<file path="src/rtl/pic_pkg.sv">
// Shared types and constants for the 8259A CPU-side acknowledge/EOI agent.
//   pic_state_e  : agent FSM states
//   OCW2_NS_EOI  : non-specific EOI command byte written to the PIC (A0=0)
//   *_W_DEF      : default INTA pulse / gap / EOI write widths in clk cycles
//   max3         : helper for sizing the shared phase counter
package pic_pkg;

    typedef enum logic [2:0] {
        ST_IDLE    = 3'd0,
        ST_P1      = 3'd1,
        ST_GAP     = 3'd2,
        ST_P2      = 3'd3,
        ST_HOLD    = 3'd4,
        ST_EOI_WR  = 3'd5,
        ST_EOI_REC = 3'd6
    } pic_state_e;

    localparam logic [7:0] OCW2_NS_EOI = 8'h20;

    localparam int unsigned PULSE_W_DEF = 2;
    localparam int unsigned GAP_W_DEF   = 2;
    localparam int unsigned WR_W_DEF    = 2;

    // Largest of three phase widths; the shared counter must hold it.
    function automatic int unsigned max3(input int unsigned a,
                                         input int unsigned b,
                                         input int unsigned c);
        int unsigned m;
        m = a;
        if (b > m) m = b;
        if (c > m) m = c;
        return m;
    endfunction

endpackage

</file>
<file path="src/rtl/sync_2ff.sv">
// Two-flop synchronizer for a single asynchronous level.
//   clk, rst_n : destination clock, async active-low reset (flops clear to 0)
//   d_i        : asynchronous input
//   q_o        : synchronized output, two clk edges of latency
module sync_2ff (
    input  logic clk,
    input  logic rst_n,
    input  logic d_i,
    output logic q_o
);

    logic meta_q;
    logic sync_q;

    always_ff @(posedge clk or negedge rst_n) begin
        if (!rst_n) begin
            meta_q <= 1'b0;
            sync_q <= 1'b0;
        end else begin
            meta_q <= d_i;
            sync_q <= meta_q;
        end
    end

    assign q_o = sync_q;

endmodule

</file>
<file path="src/rtl/pic_inta_master.sv">
// CPU-side agent for the 8259A INT/INTA path: synchronizes INT, runs the
// two-pulse INTA acknowledge, captures the vector on the second pulse, hands it
// to the host over valid/ready, and issues non-specific EOI writes when AEOI is
// off.
//   clk, rst_n          : clock, async active-low reset
//   int_in              : PIC INT (asynchronous)
//   inta_n              : PIC INTA strobe, active low
//   data_in             : PIC data bus, captured at the end of the second pulse
//   ack_en              : host interrupt enable, gates acknowledge start only
//   vec_valid/vec_data  : captured vector to host; vec_ready accepts it
//   eoi_req, aeoi       : host EOI request; aeoi=1 suppresses EOI writes
//   cs_n, wr_n, a0      : PIC write strobes and address for the EOI write
//   data_out, data_oe   : write data and its bus enable (high while cs_n=0)
//   busy                : FSM not idle
module pic_inta_master
    import pic_pkg::*;
#(
    parameter int unsigned PULSE_W = PULSE_W_DEF,
    parameter int unsigned GAP_W   = GAP_W_DEF,
    parameter int unsigned WR_W    = WR_W_DEF
) (
    input  logic       clk,
    input  logic       rst_n,
    input  logic       int_in,
    output logic       inta_n,
    input  logic [7:0] data_in,
    input  logic       ack_en,
    output logic       vec_valid,
    output logic [7:0] vec_data,
    input  logic       vec_ready,
    input  logic       eoi_req,
    input  logic       aeoi,
    output logic       cs_n,
    output logic       wr_n,
    output logic       a0,
    output logic [7:0] data_out,
    output logic       data_oe,
    output logic       busy
);

    localparam int unsigned CNT_MAX = max3(PULSE_W, GAP_W, WR_W);
    localparam int unsigned CNT_W   = $clog2(CNT_MAX + 1);

    // Counter reload values: a phase of N cycles counts N-1 down to 0.
    localparam logic [CNT_W-1:0] PULSE_LD = CNT_W'(PULSE_W - 1);
    localparam logic [CNT_W-1:0] GAP_LD   = CNT_W'(GAP_W - 1);
    localparam logic [CNT_W-1:0] WR_LD    = CNT_W'(WR_W - 1);

    logic int_s;

    pic_state_e       state_q, state_d;
    logic [CNT_W-1:0] cnt_q, cnt_d;
    logic             eoi_pending_q, eoi_pending_d;
    logic             inta_n_q, inta_n_d;
    logic             cs_n_q, cs_n_d;
    logic             wr_n_q, wr_n_d;
    logic             a0_q, a0_d;
    logic [7:0]       data_out_q, data_out_d;
    logic             data_oe_q, data_oe_d;
    logic             vec_valid_q, vec_valid_d;
    logic [7:0]       vec_data_q, vec_data_d;
    logic             busy_q, busy_d;

    sync_2ff u_int_sync (
        .clk   (clk),
        .rst_n (rst_n),
        .d_i   (int_in),
        .q_o   (int_s)
    );

    // State, counter and registered outputs.
    always_ff @(posedge clk or negedge rst_n) begin
        if (!rst_n) begin
            state_q       <= ST_IDLE;
            cnt_q         <= '0;
            eoi_pending_q <= 1'b0;
            inta_n_q      <= 1'b1;
            cs_n_q        <= 1'b1;
            wr_n_q        <= 1'b1;
            a0_q          <= 1'b0;
            data_out_q    <= 8'h00;
            data_oe_q     <= 1'b0;
            vec_valid_q   <= 1'b0;
            vec_data_q    <= 8'h00;
            busy_q        <= 1'b0;
        end else begin
            state_q       <= state_d;
            cnt_q         <= cnt_d;
            eoi_pending_q <= eoi_pending_d;
            inta_n_q      <= inta_n_d;
            cs_n_q        <= cs_n_d;
            wr_n_q        <= wr_n_d;
            a0_q          <= a0_d;
            data_out_q    <= data_out_d;
            data_oe_q     <= data_oe_d;
            vec_valid_q   <= vec_valid_d;
            vec_data_q    <= vec_data_d;
            busy_q        <= busy_d;
        end
    end

    // Next state, phase counter, EOI flag and output values.
    always_comb begin
        state_d       = state_q;
        cnt_d         = cnt_q;
        eoi_pending_d = eoi_pending_q;
        vec_data_d    = vec_data_q;

        unique case (state_q)
            ST_IDLE: begin
                if (eoi_pending_q) begin
                    state_d = ST_EOI_WR;
                    cnt_d   = WR_LD;
                end else if (int_s && ack_en) begin
                    state_d = ST_P1;
                    cnt_d   = PULSE_LD;
                end
            end
            ST_P1: begin
                if (cnt_q == '0) begin
                    state_d = ST_GAP;
                    cnt_d   = GAP_LD;
                end else begin
                    cnt_d = cnt_q - CNT_W'(1);
                end
            end
            // INT is deliberately not rechecked: a started acknowledge always finishes.
            ST_GAP: begin
                if (cnt_q == '0) begin
                    state_d = ST_P2;
                    cnt_d   = PULSE_LD;
                end else begin
                    cnt_d = cnt_q - CNT_W'(1);
                end
            end
            ST_P2: begin
                if (cnt_q == '0) begin
                    state_d    = ST_HOLD;
                    cnt_d      = '0;
                    vec_data_d = data_in;
                end else begin
                    cnt_d = cnt_q - CNT_W'(1);
                end
            end
            ST_HOLD: begin
                if (vec_valid_q && vec_ready) begin
                    state_d = ST_IDLE;
                end
            end
            ST_EOI_WR: begin
                if (cnt_q == '0) begin
                    state_d = ST_EOI_REC;
                    cnt_d   = '0;
                end else begin
                    cnt_d = cnt_q - CNT_W'(1);
                end
            end
            ST_EOI_REC: begin
                state_d = ST_IDLE;
            end
            default: begin
                state_d = ST_IDLE;
                cnt_d   = '0;
            end
        endcase

        // Starting the write consumes the pending request; a request arriving on
        // that same edge is kept so it gets its own write.
        if (state_d == ST_EOI_WR && state_q != ST_EOI_WR) begin
            eoi_pending_d = 1'b0;
        end
        if (eoi_req && !aeoi) begin
            eoi_pending_d = 1'b1;
        end

        // Outputs follow the state being entered so they change on the same edge.
        inta_n_d    = !(state_d == ST_P1 || state_d == ST_P2);
        cs_n_d      = (state_d != ST_EOI_WR);
        wr_n_d      = (state_d != ST_EOI_WR);
        a0_d        = 1'b0;
        data_oe_d   = (state_d == ST_EOI_WR);
        data_out_d  = (state_d == ST_EOI_WR) ? OCW2_NS_EOI : 8'h00;
        vec_valid_d = (state_d == ST_HOLD);
        busy_d      = (state_d != ST_IDLE);
    end

    assign inta_n    = inta_n_q;
    assign cs_n      = cs_n_q;
    assign wr_n      = wr_n_q;
    assign a0        = a0_q;
    assign data_out  = data_out_q;
    assign data_oe   = data_oe_q;
    assign vec_valid = vec_valid_q;
    assign vec_data  = vec_data_q;
    assign busy      = busy_q;

endmodule

</file>
<file path="config.mk">
export PLATFORM = ihp-sg13g2
export DESIGN_NAME = pic_inta_master
export DESIGN_NICKNAME = d
export VERILOG_FILES = /design/src/rtl/pic_pkg.sv /design/src/rtl/sync_2ff.sv /design/src/rtl/pic_inta_master.sv
export SDC_FILE = /design/constraint.sdc
export NUM_CORES = 1
export LEC_CHECK = 0
export ABC_AREA = 1
export BUFFER_PORTS_ARGS = -buffer_cell sg13g2_buf_2
export CAP_MARGIN = 10
export CORE_MARGIN = 22
export CORE_UTILIZATION = 45
export DETAILED_ROUTE_END_ITERATION = 6
export PLACE_DENSITY = 0.74
export SETUP_SLACK_MARGIN = 0.02
export SLEW_MARGIN = 25
export SYNTH_ARGS = -nofsm -noshare
export SYNTH_HDL_FRONTEND = slang
export SYNTH_SLANG_ARGS = --single-unit
</file>
<file path="constraint.sdc">
create_clock -name clk -period 2.28 [get_ports clk]
set_input_delay 0.114 -clock clk [delete_from_list [all_inputs] [get_ports clk]]
set_output_delay 0.114 -clock clk [all_outputs]
set_load 0.02 [all_outputs]
</file>
Yosys cells after proc, flatten, opt, wreduce, memory -nomap -nowiden:

Cells that the tools add are included.

* add/subtract/negate cells: 1
* equality and inequality tests: 13
* mux-type cells: 16
* bitwise operators: 1
* reduce and logical (&&, ||, !) cells: 16

Operators by type and width (number)
* $mux W3: 7
* $pmux W3 S6: 1
* $eq A3 B3 Y1 const B: 5
* $eq A3 B2 Y1 const B: 3
* $ne A3 B3 Y1 const B: 3
* $mux W2: 4
* $pmux W2 S4: 1
* $eq A3 B1 Y1 const B: 2
* $mux W6: 1
* $reduce_or A2 Y1: 3
* $logic_and A1 B1 Y1: 4
* $reduce_and A2 Y1: 2
* $logic_not A3 Y1: 1
* $reduce_bool A3 Y1: 1
* $logic_not A1 Y1: 2
* $logic_not A2 Y1: 1
* $mux W1: 2
* $reduce_bool A2 Y1: 1
* $sub A2 B1 Y2 const B: 1
* $logic_or A1 B1 Y1: 1
* $not A1 Y1: 1

* register bits: 29
* input port bits: 15
* word-level logic and storage cells: 59

Depth between registers and ports, before layout:

Gate-level depths: netlist of the first run.

* depth in word-level cells: 8
* mapped depth: 7
* mapped depth without buffers: 6

Hierarchy:

Synthesis of the first run repeated with hierarchy kept, for this count alone.

* cell total of the unflattened synthesis: 115
* area total of the unflattened synthesis: 1779.9 µm²

Modules (own cells, without submodules)
* pic_inta_master: times used 1, cells each 113, area an instance 1681.9 µm², sequential area each 930.8 µm²
* sync_2ff: times used 1, cells each 2, area an instance 98.0 µm², sequential area each 98.0 µm²

Least setup slack after synthesis of the first run:

OpenSTA, ideal clock, no wires.

* kind: register -> register
* start: reg state_q[1]
* end: reg vec_data_q[2], in the netlist vec_data[2]
* setup time: 0.121 ns
* arrival: 0.650 ns
* data required time: 2.159 ns
* setup slack: 1.509 ns
* stages on the path, launching flop included: 8
* period minus slack after synthesis: 0.771 ns
* cells stage by stage: dfrbpq_1 inv_4 nor2_2 nand3_1 buf_4 buf_16 nand2_1 o21ai_1

* longest elaborated chain between the ends: 2

RTL lines
* start, declared: line pic_inta_master.sv:51 `pic_state_e state_q, state_d;`
* start signal, assigned: line pic_inta_master.sv:87 `state_q <= state_d;`
* $eq A3 B2 Y1: line pic_inta_master.sv:109 `unique case (state_q)`
* $reduce_and A2 Y1 (no line)
* end signal, assigned: line pic_inta_master.sv:97 `vec_data_q <= vec_data_d;`
* end, declared: line pic_inta_master.sv:61 `logic [7:0] vec_data_q, vec_data_d;`

Every way passes these cells.
A chain may end at the register's enable or synchronous reset.

Worst setup path in the final report of the first run:

* start: reg state_q[1]
* end: reg vec_data_q[3], in the netlist vec_data[3]

The elaborated chain is that of the path after synthesis.

==> results of run 1 <==
placed cells by master, fill, tap and decap left out:
cell	netlist	final
sg13g2_a21oi_1	4	4
sg13g2_buf_1	10	5
sg13g2_buf_2	0	34
sg13g2_dfrbpq_1	21	21
sg13g2_dlygate4sd3_1	0	1
sg13g2_inv_1	17	20
sg13g2_inv_4	1	1
sg13g2_nand2_1	22	22
sg13g2_nand2b_1	3	3
sg13g2_nand3_1	4	4
sg13g2_nor2_1	15	15
sg13g2_nor2_2	2	2
sg13g2_nor2b_1	2	2
sg13g2_nor3_1	1	1
sg13g2_o21ai_1	10	10
sg13g2_tielo	1	8
metrics by stage:
stage | worst slack, ps | hold slack, ps | util [%]
6_report | 1160 | 86.8 | 55.0
5_1_grt | 1070 | 68.8 | 55.0
4_1_cts | 1160 | 80.3 | 55.0
3_5_place_dp | 1200 | 188 | 52.9
3_3_place_gp | 1260 | 185 | 52.9
2_1_floorplan | 1510 | 146 | -
final cells by class:
cell class / count / share of cell area (%)
Timing Repair Buffer: 35 / 15.2
Inverter: 18 / 4.98
Sequential cell: 21 / 49.6
Clock inverter: 3 / 0.787
Tie cell: 8 / 2.80
Multi-Input combinational cell: 63 / 24.5
Clock buffer: 5 / 2.19
registers in the layout, indices dropped and copies added, names as in the netlist:
signal,flops
cnt_q,2
data_out,1
eoi_pending_q,1
wr_n,1
u_int_sync.meta_q,1
busy,1
u_int_sync.q_o,1
inta_n,1
vec_valid,1
state_q,3
vec_data,8
kinds of logic (layout without fill, tap and decap cells):
group / after synthesis / after routing / synth area share, %
AND/OR/NAND/NOR: 49 / 49 / 21.4
buffers and inverters: 30 / 61 / 13.3
flip-flops: 21 / 21 / 57.8
AO/OA/AOI/OAI: 14 / 14 / 7.14
other: 1 / 8 / 0.408
critical path: stages (launching register included):
cell and delay [ps]:
sg13g2_dfrbpq_1 240, sg13g2_inv_4 40, sg13g2_nor2_2 80, sg13g2_nand3_1 190
sg13g2_buf_1 180, sg13g2_buf_1 150, sg13g2_o21ai_1 100
power by group through the flow:
stage	logic (mW)	registers, mW	clock network [mW]
2_1_floorplan	0.227	0.804	0
3_3_place_gp	0.399	0.765	0
3_5_place_dp	0.409	0.768	0
4_1_cts	0.412	0.759	0.130
5_1_grt	0.462	0.770	0.146
6_report	0.408	0.758	0.125
path summary, 6_finish.rpt:
check / to / slack (ps) / startpoint
setup / recovery: vec_data[3] / 1160 / state_q[1]
max in group asynchronous: cnt_q[1] / 1750 / rst_n
setup reg to reg: vec_data[3] / 1160 / state_q[1]
hold / removal: vec_data[2] / 90 / data_in[2]
min in group asynchronous: vec_data[4] / 100 / rst_n
hold reg to reg: u_int_sync.q_o / 200 / u_int_sync.meta_q
routing by layer:
metal,vias up,share of wire [%]
Metal5,-,0
Metal2,321,47
Metal1,422,-
Metal3,24,48
Metal4,0,5.0
==> flow_summary_export.csv, run 1 <==
group,metric,value,unit
outcome,run_status,"complete, no violations",
global_routing,global_route_total_overflow,0,
sta,grt_setup_unrepaired,"false",
power_and_ir_drop,switching_share,30.2,%
global_routing,top_usage_layer,"Metal2",
placed_design,placed_standard_cell_area,0.00200,mm2
power_and_ir_drop,leakagePower,113,nW
power_and_ir_drop,power.share.clock,9.7,%
synthesis,synthMostInstantiatedCell,"sg13g2_nand2_1",
synthesis,synthDistinctLibCells,16,
sta,relSlewSlack,91.0,%
drt,post-route-drc-count,0,
clocking,clock_latency,200,ps
sta,hold_viol,0,
synthesis,yosysTopAreaCell,"sg13g2_dfrbpq_1",
placed_design,placedCellCount,144,
clocking,clock_tree_from_tritoncts,"built",
clocking,cts.clk_slew.worst_paths,70,ps
drt,via_count,767,
layout,layout.nets,167,
placed_design,place_hpwl,2.64,mm
global_routing,grt_pass1_wl,4.98,mm
power_and_ir_drop,p_int,900,uW
clocking,postCtsResizedCells,0,
critical_path,crit_path_capture_type,"flip-flop",
critical_path,critical_path.max_fanout,8,
floorplanning,nWellTaps,0,
floorplanning,die-height,107,um
drt,ant_nets,0,
layout,post_layout_nonfiller_instances,153,
global_routing,fraction_of_metal4_tracks_used_by_global_routing,0,%
power_and_ir_drop,pwr-share-seq,58.7,%
floorplanning,top_level_ports,38,
hold_path,worstHoldPathCells,3,
synthesis,yosys_warnings,1,
clocking,clock_tree.buffer_depth,2,
power_and_ir_drop,combinationalPowerShare,31.6,%
critical_path,critPathKind,"flip-flop to flip-flop",
critical_path,worst_ep_arrival_time,1190,ps
clocking,ctsRootBufferMaster,"sg13g2_buf_2",
global_routing,tot_gr_track_use,4.29,%
global_routing,grt_util_metal2,10.7,%
layout,fraction_of_layout_instances_using_a_drive_strength_above_1,24.2,%
critical_path,worst_ep_required_time,2340,ps
sta,final-setup-viol-count,0,
global_routing,antenna_found_initial,0,
critical_path,worstRegToRegCells,6,
global_routing,maximum_number_of_pins_on_one_net_before_global_route_repair,9,
clocking,post-cts-setup-buffer-count,0,
power_and_ir_drop,switching_power,390,uW
synthesis,synth.ff_latch_count,21,
drt,vias_per_cell,5.01,
drt,firstDrtPassIters,4,
global_routing,metal3_usage,6.95,%
sta,fin_crit_sh,49.1,%
clocking,ctsHtreeMaxLevel,2,
hold_path,worstHoldPathType,"primary input to flip-flop",
run,max_cap_viol_count,0,
drt,routed-wl-metal3,1.51,mm
floorplanning,core,0.00377,mm2
drt,wl_metal4,159,um
power_and_ir_drop,report.power.total,1.29,mW
sta,final.setup_skew,8.71,ps
sta,finalMaxSlewViolations,0,
synthesis,post_synth.cell_area_avg,15.5,um2
layout,area_delta_synth_final,16.6,%
synthesis,synth.top_cells.by_area,"sg13g2_dfrbpq_1, sg13g2_nand2_1, sg13g2_nor2_1",
sta,max_slew.worst_pin.slew,225,ps
floorplanning,chipWidth,107,um
synthesis,ys_seq_area_share,57.8,%
clocking,cts_inserted_buffers,5,
drt,route.final.wire_length,3.16,mm
clocking,postCtsHoldBufs,1,
placed_design,place.gp.congestion,0.554,
power_and_ir_drop,power-per-cell-area,622,mW/mm2
sta,maximum_frequency_from_static_timing_analysis,892,MHz
drt,drt_iter0_drc,59,
critical_path,critical_path.startpoint_type,"flip-flop",
placed_design,numPortBuffers,29,
power_and_ir_drop,vdd_ir_drop_max,5850,uV
floorplanning,row_count,16,
clocking,cts_sinks,21,
synthesis,post-synth-top-area-fraction,57.8,%
synthesis,syn-instance-count,115,
layout,antenna_cells_inserted,0,
synthesis,netlist_area_pre_place,0.00178,mm2
synthesis,synth_common_cells,"sg13g2_nand2_1, sg13g2_dfrbpq_1, sg13g2_inv_1",
layout,finalInstanceArea,0.00208,mm2
layout,register_area,0.00103,mm2
floorplanning,floorplan.initialDensity,47.2,%
drt,wl_metal2,1.49,mm
sta,finalWorstPathRequiredPeriod,1120,ps
drt,drt-wirelength-per-cell,20.7,um
layout,nFillCells,234,
sta,timing.setup.tns,0,ps
synthesis,dominantRegCellSynth,"sg13g2_dfrbpq_1",
sta,fanout_violations,0,
layout,area_of_the_multi_input_gates,508,um2
global_routing,via_count_of_the_first_global_routing_pass,774,
floorplanning,die-area,0.0114,mm2
(Power assumes the default switching activity.)
==> run 2: changes to the inputs <==
--- a/config.mk
+++ b/config.mk
@@ -11,7 +11,7 @@
 export CORE_MARGIN = 22
 export CORE_UTILIZATION = 45
 export DETAILED_ROUTE_END_ITERATION = 6
-export PLACE_DENSITY = 0.74
+export PLACE_DENSITY = 0.77
 export SETUP_SLACK_MARGIN = 0.02
 export SLEW_MARGIN = 25
 export SYNTH_ARGS = -nofsm -noshare
==> constraint.sdc (replaced) <==
create_clock -name clk -period 0.97 [get_ports clk]
set_input_delay 0.0485 -clock clk [delete_from_list [all_inputs] [get_ports clk]]
set_output_delay 0.0485 -clock clk [all_outputs]
set_load 0.02 [all_outputs]
==> flow_summary_export.csv, run 2 (same netlist as run 1, synthesis figures left out) <==
group,metric,value,unit
outcome,run_status,"complete, no violations",
run,max_cap_viol_count,0,
critical_path,worst_ep_arrival_time,980,ps
critical_path,critical_path.max_fanout,4,
drt,drt-wirelength-per-cell,20.8,um
floorplanning,floorplan.initialDensity,47.2,%
global_routing,antenna_found_initial,0,
drt,via_count,790,
critical_path,critical_path.startpoint_type,"flip-flop",
drt,drt_iter0_drc,61,
power_and_ir_drop,leakagePower,110,nW
layout,area_of_the_multi_input_gates,515,um2
layout,nFillCells,216,
sta,hold_viol,0,
critical_path,ff2ff_setup_slack,60,ps
sta,timing.setup.tns,0,ps
sta,final.setup_skew,15.8,ps
layout,register_area,0.00103,mm2
critical_path,crit_top_cell,"sg13g2_nor2_2",
drt,ant_nets,0,
layout,area_delta_synth_final,20.9,%
clocking,clock_tree_from_tritoncts,"built",
floorplanning,nWellTaps,0,
clocking,cts.clk_slew.worst_paths,80,ps
clocking,cts_inserted_buffers,5,
critical_path,cp_slowest_cell,"sg13g2_dfrbpq_2",
floorplanning,die-area,0.0114,mm2
layout,finish.utilization,57.0,%
floorplanning,top_level_ports,38,
clocking,clock_tree.buffer_depth,2,
sta,final.setup.worst_slack,59.9,ps
global_routing,maximum_number_of_pins_on_one_net_before_global_route_repair,9,
drt,post-route-drc-count,0,
layout,antenna_cells_inserted,0,
critical_path,worstRegToRegCells,8,
hold_path,worstHoldPathType,"primary input to flip-flop",
power_and_ir_drop,power-per-cell-area,1460,mW/mm2
critical_path,worst_ep_required_time,1040,ps
placed_design,place.gp.congestion,0.549,
sta,fin_crit_sh,93.8,%
clocking,ctsRootBufferMaster,"sg13g2_buf_2",
hold_path,end_point_of_the_most_critical_hold_path,"vec_data[1]",
drt,firstDrtPassIters,4,
sta,final-setup-viol-count,0,
global_routing,global_route_total_overflow,0,
critical_path,crit_path_capture_type,"flip-flop",
layout,layout_common_cells,"sg13g2_buf_2, sg13g2_nand2_1, sg13g2_inv_1",
floorplanning,core,0.00377,mm2
layout,fraction_of_layout_instances_using_a_drive_strength_above_1,28.0,%
power_and_ir_drop,vdd_ir_drop_max,9720,uV
floorplanning,row_count,16,
floorplanning,die-height,107,um
clocking,cts_sinks,21,
drt,route.final.wire_length,3.35,mm
layout,layout.nets,175,
placed_design,preCtsSetupSlack,15.2,ps
global_routing,via_count_of_the_first_global_routing_pass,833,
clocking,ctsHtreeMaxLevel,2,
hold_path,worstHoldPathCells,3,
global_routing,grt_pass1_wl,5.10,mm
sta,fanout_violations,0,
sta,maximum_frequency_from_static_timing_analysis,1100,MHz
sta,finalMaxSlewViolations,0,
drt,vias_per_cell,4.91,
critical_path,critPathMaxStageDelay,230,ps
floorplanning,chipWidth,107,um
sta,max_slew.worst_pin.slew,222,ps
placed_design,numPortBuffers,29,
layout,largest_reg_flops,8,
critical_path,regToRegStartpoint,"state_q[1]",
critical_path,critPathKind,"flip-flop to flip-flop",
hold_path,hold_path.startpoint,"data_in[1]",
global_routing,tot_gr_track_use,4.30,%
sta,relSlewSlack,91.1,%
critical_path,reg2reg_to,"data_out[5]",
critical_path,worstPathCellList,"inv_4 > nor2_2 > nand3_1 > buf_1 > buf_2 > nand2_1 > nor2b_2 > nor2_2",
layout,layout.cells.most_common,"sg13g2_buf_2",
sta,finalWorstPathRequiredPeriod,910,ps
clocking,clock_latency,200,ps
placed_design,place_hpwl,2.64,mm
## run 2: area by class of cell
| cell class | instances | share of cell area, % |
|---|---|---|
| sequential | 21 | 48.0 |
| timing repair buffer | 43 | 17.7 |
| clock buffer | 5 | 2.11 |
| inverter | 18 | 4.81 |
| multi-input combinational | 63 | 23.9 |
| tie | 8 | 2.70 |
| clock inverter | 3 | 0.759 |
## run 2: worst max path at each step
stage	from	to	depth (start not counted)	slack (ps)
finish	state_q[1]	data_out[5]	8	60
global route	state_q[1]	vec_valid	8	-20
CTS	state_q[1]	data_out[5]	7	0.8
detailed placement	state_q[1]	vec_data[2]	5	20
global placement	state_q[1]	vec_data[5]	5	80
floorplan	state_q[1]	vec_data[2]	7	200
## run 2: where the power goes
part	internal, mW	switching (mW)	total [mW]
Sequential	1.64	0.143	1.79
Combinational	0.411	0.633	1.04
Clock	0.112	0.187	0.300
Total	2.17	0.964	3.13
## run 2: critical path, delay by kind of cell (launching register included)
kind / cells / cell delay [ps]
AND/OR/NAND/NOR: 5 / 330
buffers and inverters: 3 / 210
flip-flops: 1 / 230
## run 2: per-stage QoR
stage	area (um2)	cells	power, mW	hold slack [ps]
3_5_place_dp	2000	144	2.78	141
5_1_grt	2150	161	3.33	8.38
6_report	2150	161	3.13	22.0
4_1_cts	2090	155	3.07	17.0
2_1_floorplan	1830	122	2.42	80.7
3_3_place_gp	2000	144	2.74	140
## run 2: timing repair
item	4_1_cts	5_1_grt
endpoints found under the setup margin	8	15
hold buffers	1	0
gates resized for setup	0	8
pin swaps	1	2
endpoints found under the hold margin	1	0
setup buffers	2	6
## run 2: layer usage
metal,share of wire [%],routed length (um),global-route usage (%),vias to the layer above
Metal1,-,-,-,436
Metal2,48,1610,9.80,336
Metal3,49,1640,7.67,18
Metal4,3.1,105,0,0
Metal5,0,0,0,-
==> run 3: changes to the inputs <==
--- a/config.mk
+++ b/config.mk
@@ -11,9 +11,10 @@
 export CORE_MARGIN = 22
 export CORE_UTILIZATION = 45
 export DETAILED_ROUTE_END_ITERATION = 6
-export PLACE_DENSITY = 0.77
+export PLACE_DENSITY = 0.74
 export SETUP_SLACK_MARGIN = 0.02
 export SLEW_MARGIN = 25
 export SYNTH_ARGS = -nofsm -noshare
 export SYNTH_HDL_FRONTEND = slang
+export SYNTH_HIERARCHICAL = 1
 export SYNTH_SLANG_ARGS = --single-unit
==> constraint.sdc (replaced) <==
create_clock -name clk -period 0.9 [get_ports clk]
set_input_delay 0.045 -clock clk [delete_from_list [all_inputs] [get_ports clk]]
set_output_delay 0.045 -clock clk [all_outputs]
set_load 0.02 [all_outputs]
==> flow_summary_export.csv, run 3 <==
group,metric,value,unit
clocking,cts.clk_slew.worst_paths,70,ps
clocking,ctsHtreeMaxLevel,2,
synthesis,netlist_area_pre_place,0.00178,mm2
critical_path,crit_path_capture_type,"flip-flop",
sta,max_slew.worst_pin.slew,145,ps
global_routing,global_route_total_overflow,0,
run,max_cap_viol_count,0,
synthesis,synthDistinctLibCells,16,
clocking,clock_tree_from_tritoncts,"built",
hold_path,worstHoldPathType,"primary input to flip-flop",
critical_path,critPathKind,"flip-flop to flip-flop",
synthesis,yosysTopAreaCell,"sg13g2_dfrbpq_1",
layout,largest_reg_flops,8,
sta,relSlewSlack,94.2,%
drt,route.final.wire_length,3.42,mm
power_and_ir_drop,vdd_ir_drop_max,11300,uV
drt,vias_per_cell,4.87,
placed_design,place.gp.congestion,0.549,
placed_design,numPortBuffers,29,
clocking,clock_tree.buffer_depth,2,
sta,fin_hold_ws,12.0,ps
floorplanning,core,0.00377,mm2
synthesis,dominantRegCellSynth,"sg13g2_dfrbpq_1",
sta,grt_setup_unrepaired,"true",
layout,layout.cells.most_common,"sg13g2_buf_2",
sta,fanout_violations,0,
critical_path,critical_path.startpoint_type,"flip-flop",
sta,maximum_frequency_from_static_timing_analysis,1180,MHz
power_and_ir_drop,leakagePower,110,nW
synthesis,synth_common_cells,"sg13g2_nand2_1, sg13g2_dfrbpq_1, sg13g2_inv_1",
layout,layout.nets,176,
synthesis,yosys_warnings,4,
placed_design,place_hpwl,2.62,mm
outcome,run_status,"complete, no violations",
power_and_ir_drop,report.power.total,3.44,mW
placed_design,preCtsSetupSlack,2.93,ps
placed_design,placed_standard_cell_area,0.00202,mm2
sta,finalMaxSlewViolations,0,
drt,ant_nets,0,
layout,finalInstanceArea,0.00222,mm2
clocking,ctsRootBufferMaster,"sg13g2_buf_2",
critical_path,worst_ep_required_time,990,ps
floorplanning,die-height,107,um
drt,drt_iter0_drc,55,
critical_path,worst_ep_arrival_time,940,ps
synthesis,post_synth.cell_area_avg,15.5,um2
floorplanning,chipWidth,107,um
sta,final.setup_skew,5.21,ps
drt,drt-wirelength-per-cell,21.1,um
layout,antenna_cells_inserted,0,
synthesis,syn-instance-count,115,
synthesis,synth.ff_latch_count,21,
critical_path,critical_path.max_fanout,4,
floorplanning,top_level_ports,38,
clocking,cts_inserted_buffers,5,
global_routing,antenna_found_initial,0,
floorplanning,floorplan.initialDensity,47.2,%
global_routing,tot_gr_track_use,4.44,%
global_routing,grt_pass1_wl,5.10,mm
sta,final-setup-viol-count,0,
global_routing,maximum_number_of_pins_on_one_net_before_global_route_repair,9,
floorplanning,nWellTaps,0,
clocking,clock_latency,200,ps
sta,finalWorstPathRequiredPeriod,848,ps
floorplanning,die-area,0.0114,mm2
sta,hold_viol,0,
layout,area_delta_synth_final,24.5,%
synthesis,post-synth-top-area-fraction,57.8,%
synthesis,synth.top_cells.by_area,"sg13g2_dfrbpq_1, sg13g2_nand2_1, sg13g2_nor2_1",
power_and_ir_drop,power-per-cell-area,1550,mW/mm2
global_routing,via_count_of_the_first_global_routing_pass,792,
synthesis,ys_seq_area_share,57.8,%
clocking,cts_sinks,21,
drt,post-route-drc-count,0,
layout,layout_common_cells,"sg13g2_buf_2, sg13g2_nand2_1, sg13g2_inv_1",
synthesis,synthMostInstantiatedCell,"sg13g2_nand2_1",
layout,fraction_of_layout_instances_using_a_drive_strength_above_1,31.5,%
sta,timing.setup.tns,0,ps
sta,fin_crit_sh,94.2,%
sta,final.setup.worst_slack,52.1,ps
floorplanning,row_count,16,
drt,firstDrtPassIters,4,
drt,via_count,789,
-- run 3: stage by stage --
| step | utilization (%) | std cells |
|---|---|---|
| floorplan | - | 122 |
| global placement | 53.4 | 146 |
| detailed placement | 53.4 | 146 |
| CTS | 56.2 | 157 |
| global route | 58.7 | 162 |
| finish | 58.7 | 162 |
-- run 3: worst paths after layout --
| check | slack (ps) | from | end | depth (start not counted) |
|---|---|---|---|---|
| max in group asynchronous | 620 | rst_n | u_int_sync/meta_q | 2 |
| min in group asynchronous | 80 | rst_n | vec_data[0] | 1 |
| max reg2reg | 50 | cnt_q[0] | busy | 7 |
| max | 50 | cnt_q[0] | busy | 7 |
| min reg2reg | 200 | u_int_sync/meta_q | u_int_sync/q_o | 0 |
| min | 10 | data_in[0] | vec_data[0] | 3 |
-- run 3: cell families after synthesis --
group | count (synthesis) | synth area share, %
AND/OR/NAND/NOR | 49 | 21.4
AO/OA/AOI/OAI | 14 | 7.14
other | 1 | 0.408
flip-flops | 21 | 57.8
buffers and inverters | 30 | 13.3
-- run 3: where the power goes --
group	internal (mW)	switching [mW]
clock network	0.121	0.206
logic	0.494	0.688
registers	1.78	0.151
total	2.40	1.04
-- run 3: cell type report --
type	count	area [um2]
Multi-Input combinational cell	63	524
Clock inverter	3	16.3
Clock buffer	5	45.4
Inverter	18	103
Sequential cell	21	1040
Tie cell	8	58.1
Timing Repair Buffer	44	430
Fill cell	208	1560
-- run 3: critical path, cell delays in order (launching register included) --
cell	delay, ps
sg13g2_dfrbpq_2	210
sg13g2_nor2_2	60
sg13g2_buf_2	90
sg13g2_nand2_1	80
sg13g2_nand2_1	70
sg13g2_nand2b_1	100
sg13g2_nor2_1	80
sg13g2_nand2_1	50
-- run 3: what timing repair did --
item | CTS | global route
setup buffers | 1 | 4
endpoints found under the setup margin | 9 | 15
gates resized for setup | 2 | 10
hold buffers | 2 | 1
pin swaps | 1 | 4
hold endpoints to repair | 2 | 1
-- run 3: metal layers --
metal   routed length, um  share of wire [%]  up-vias  track usage, %
Metal1                  -                  -      439               -
Metal2               1810                 53      337            11.7
Metal3               1560                 46       13            6.72
Metal4                 50                1.5        0               0
Metal5                  0                  0        -               0
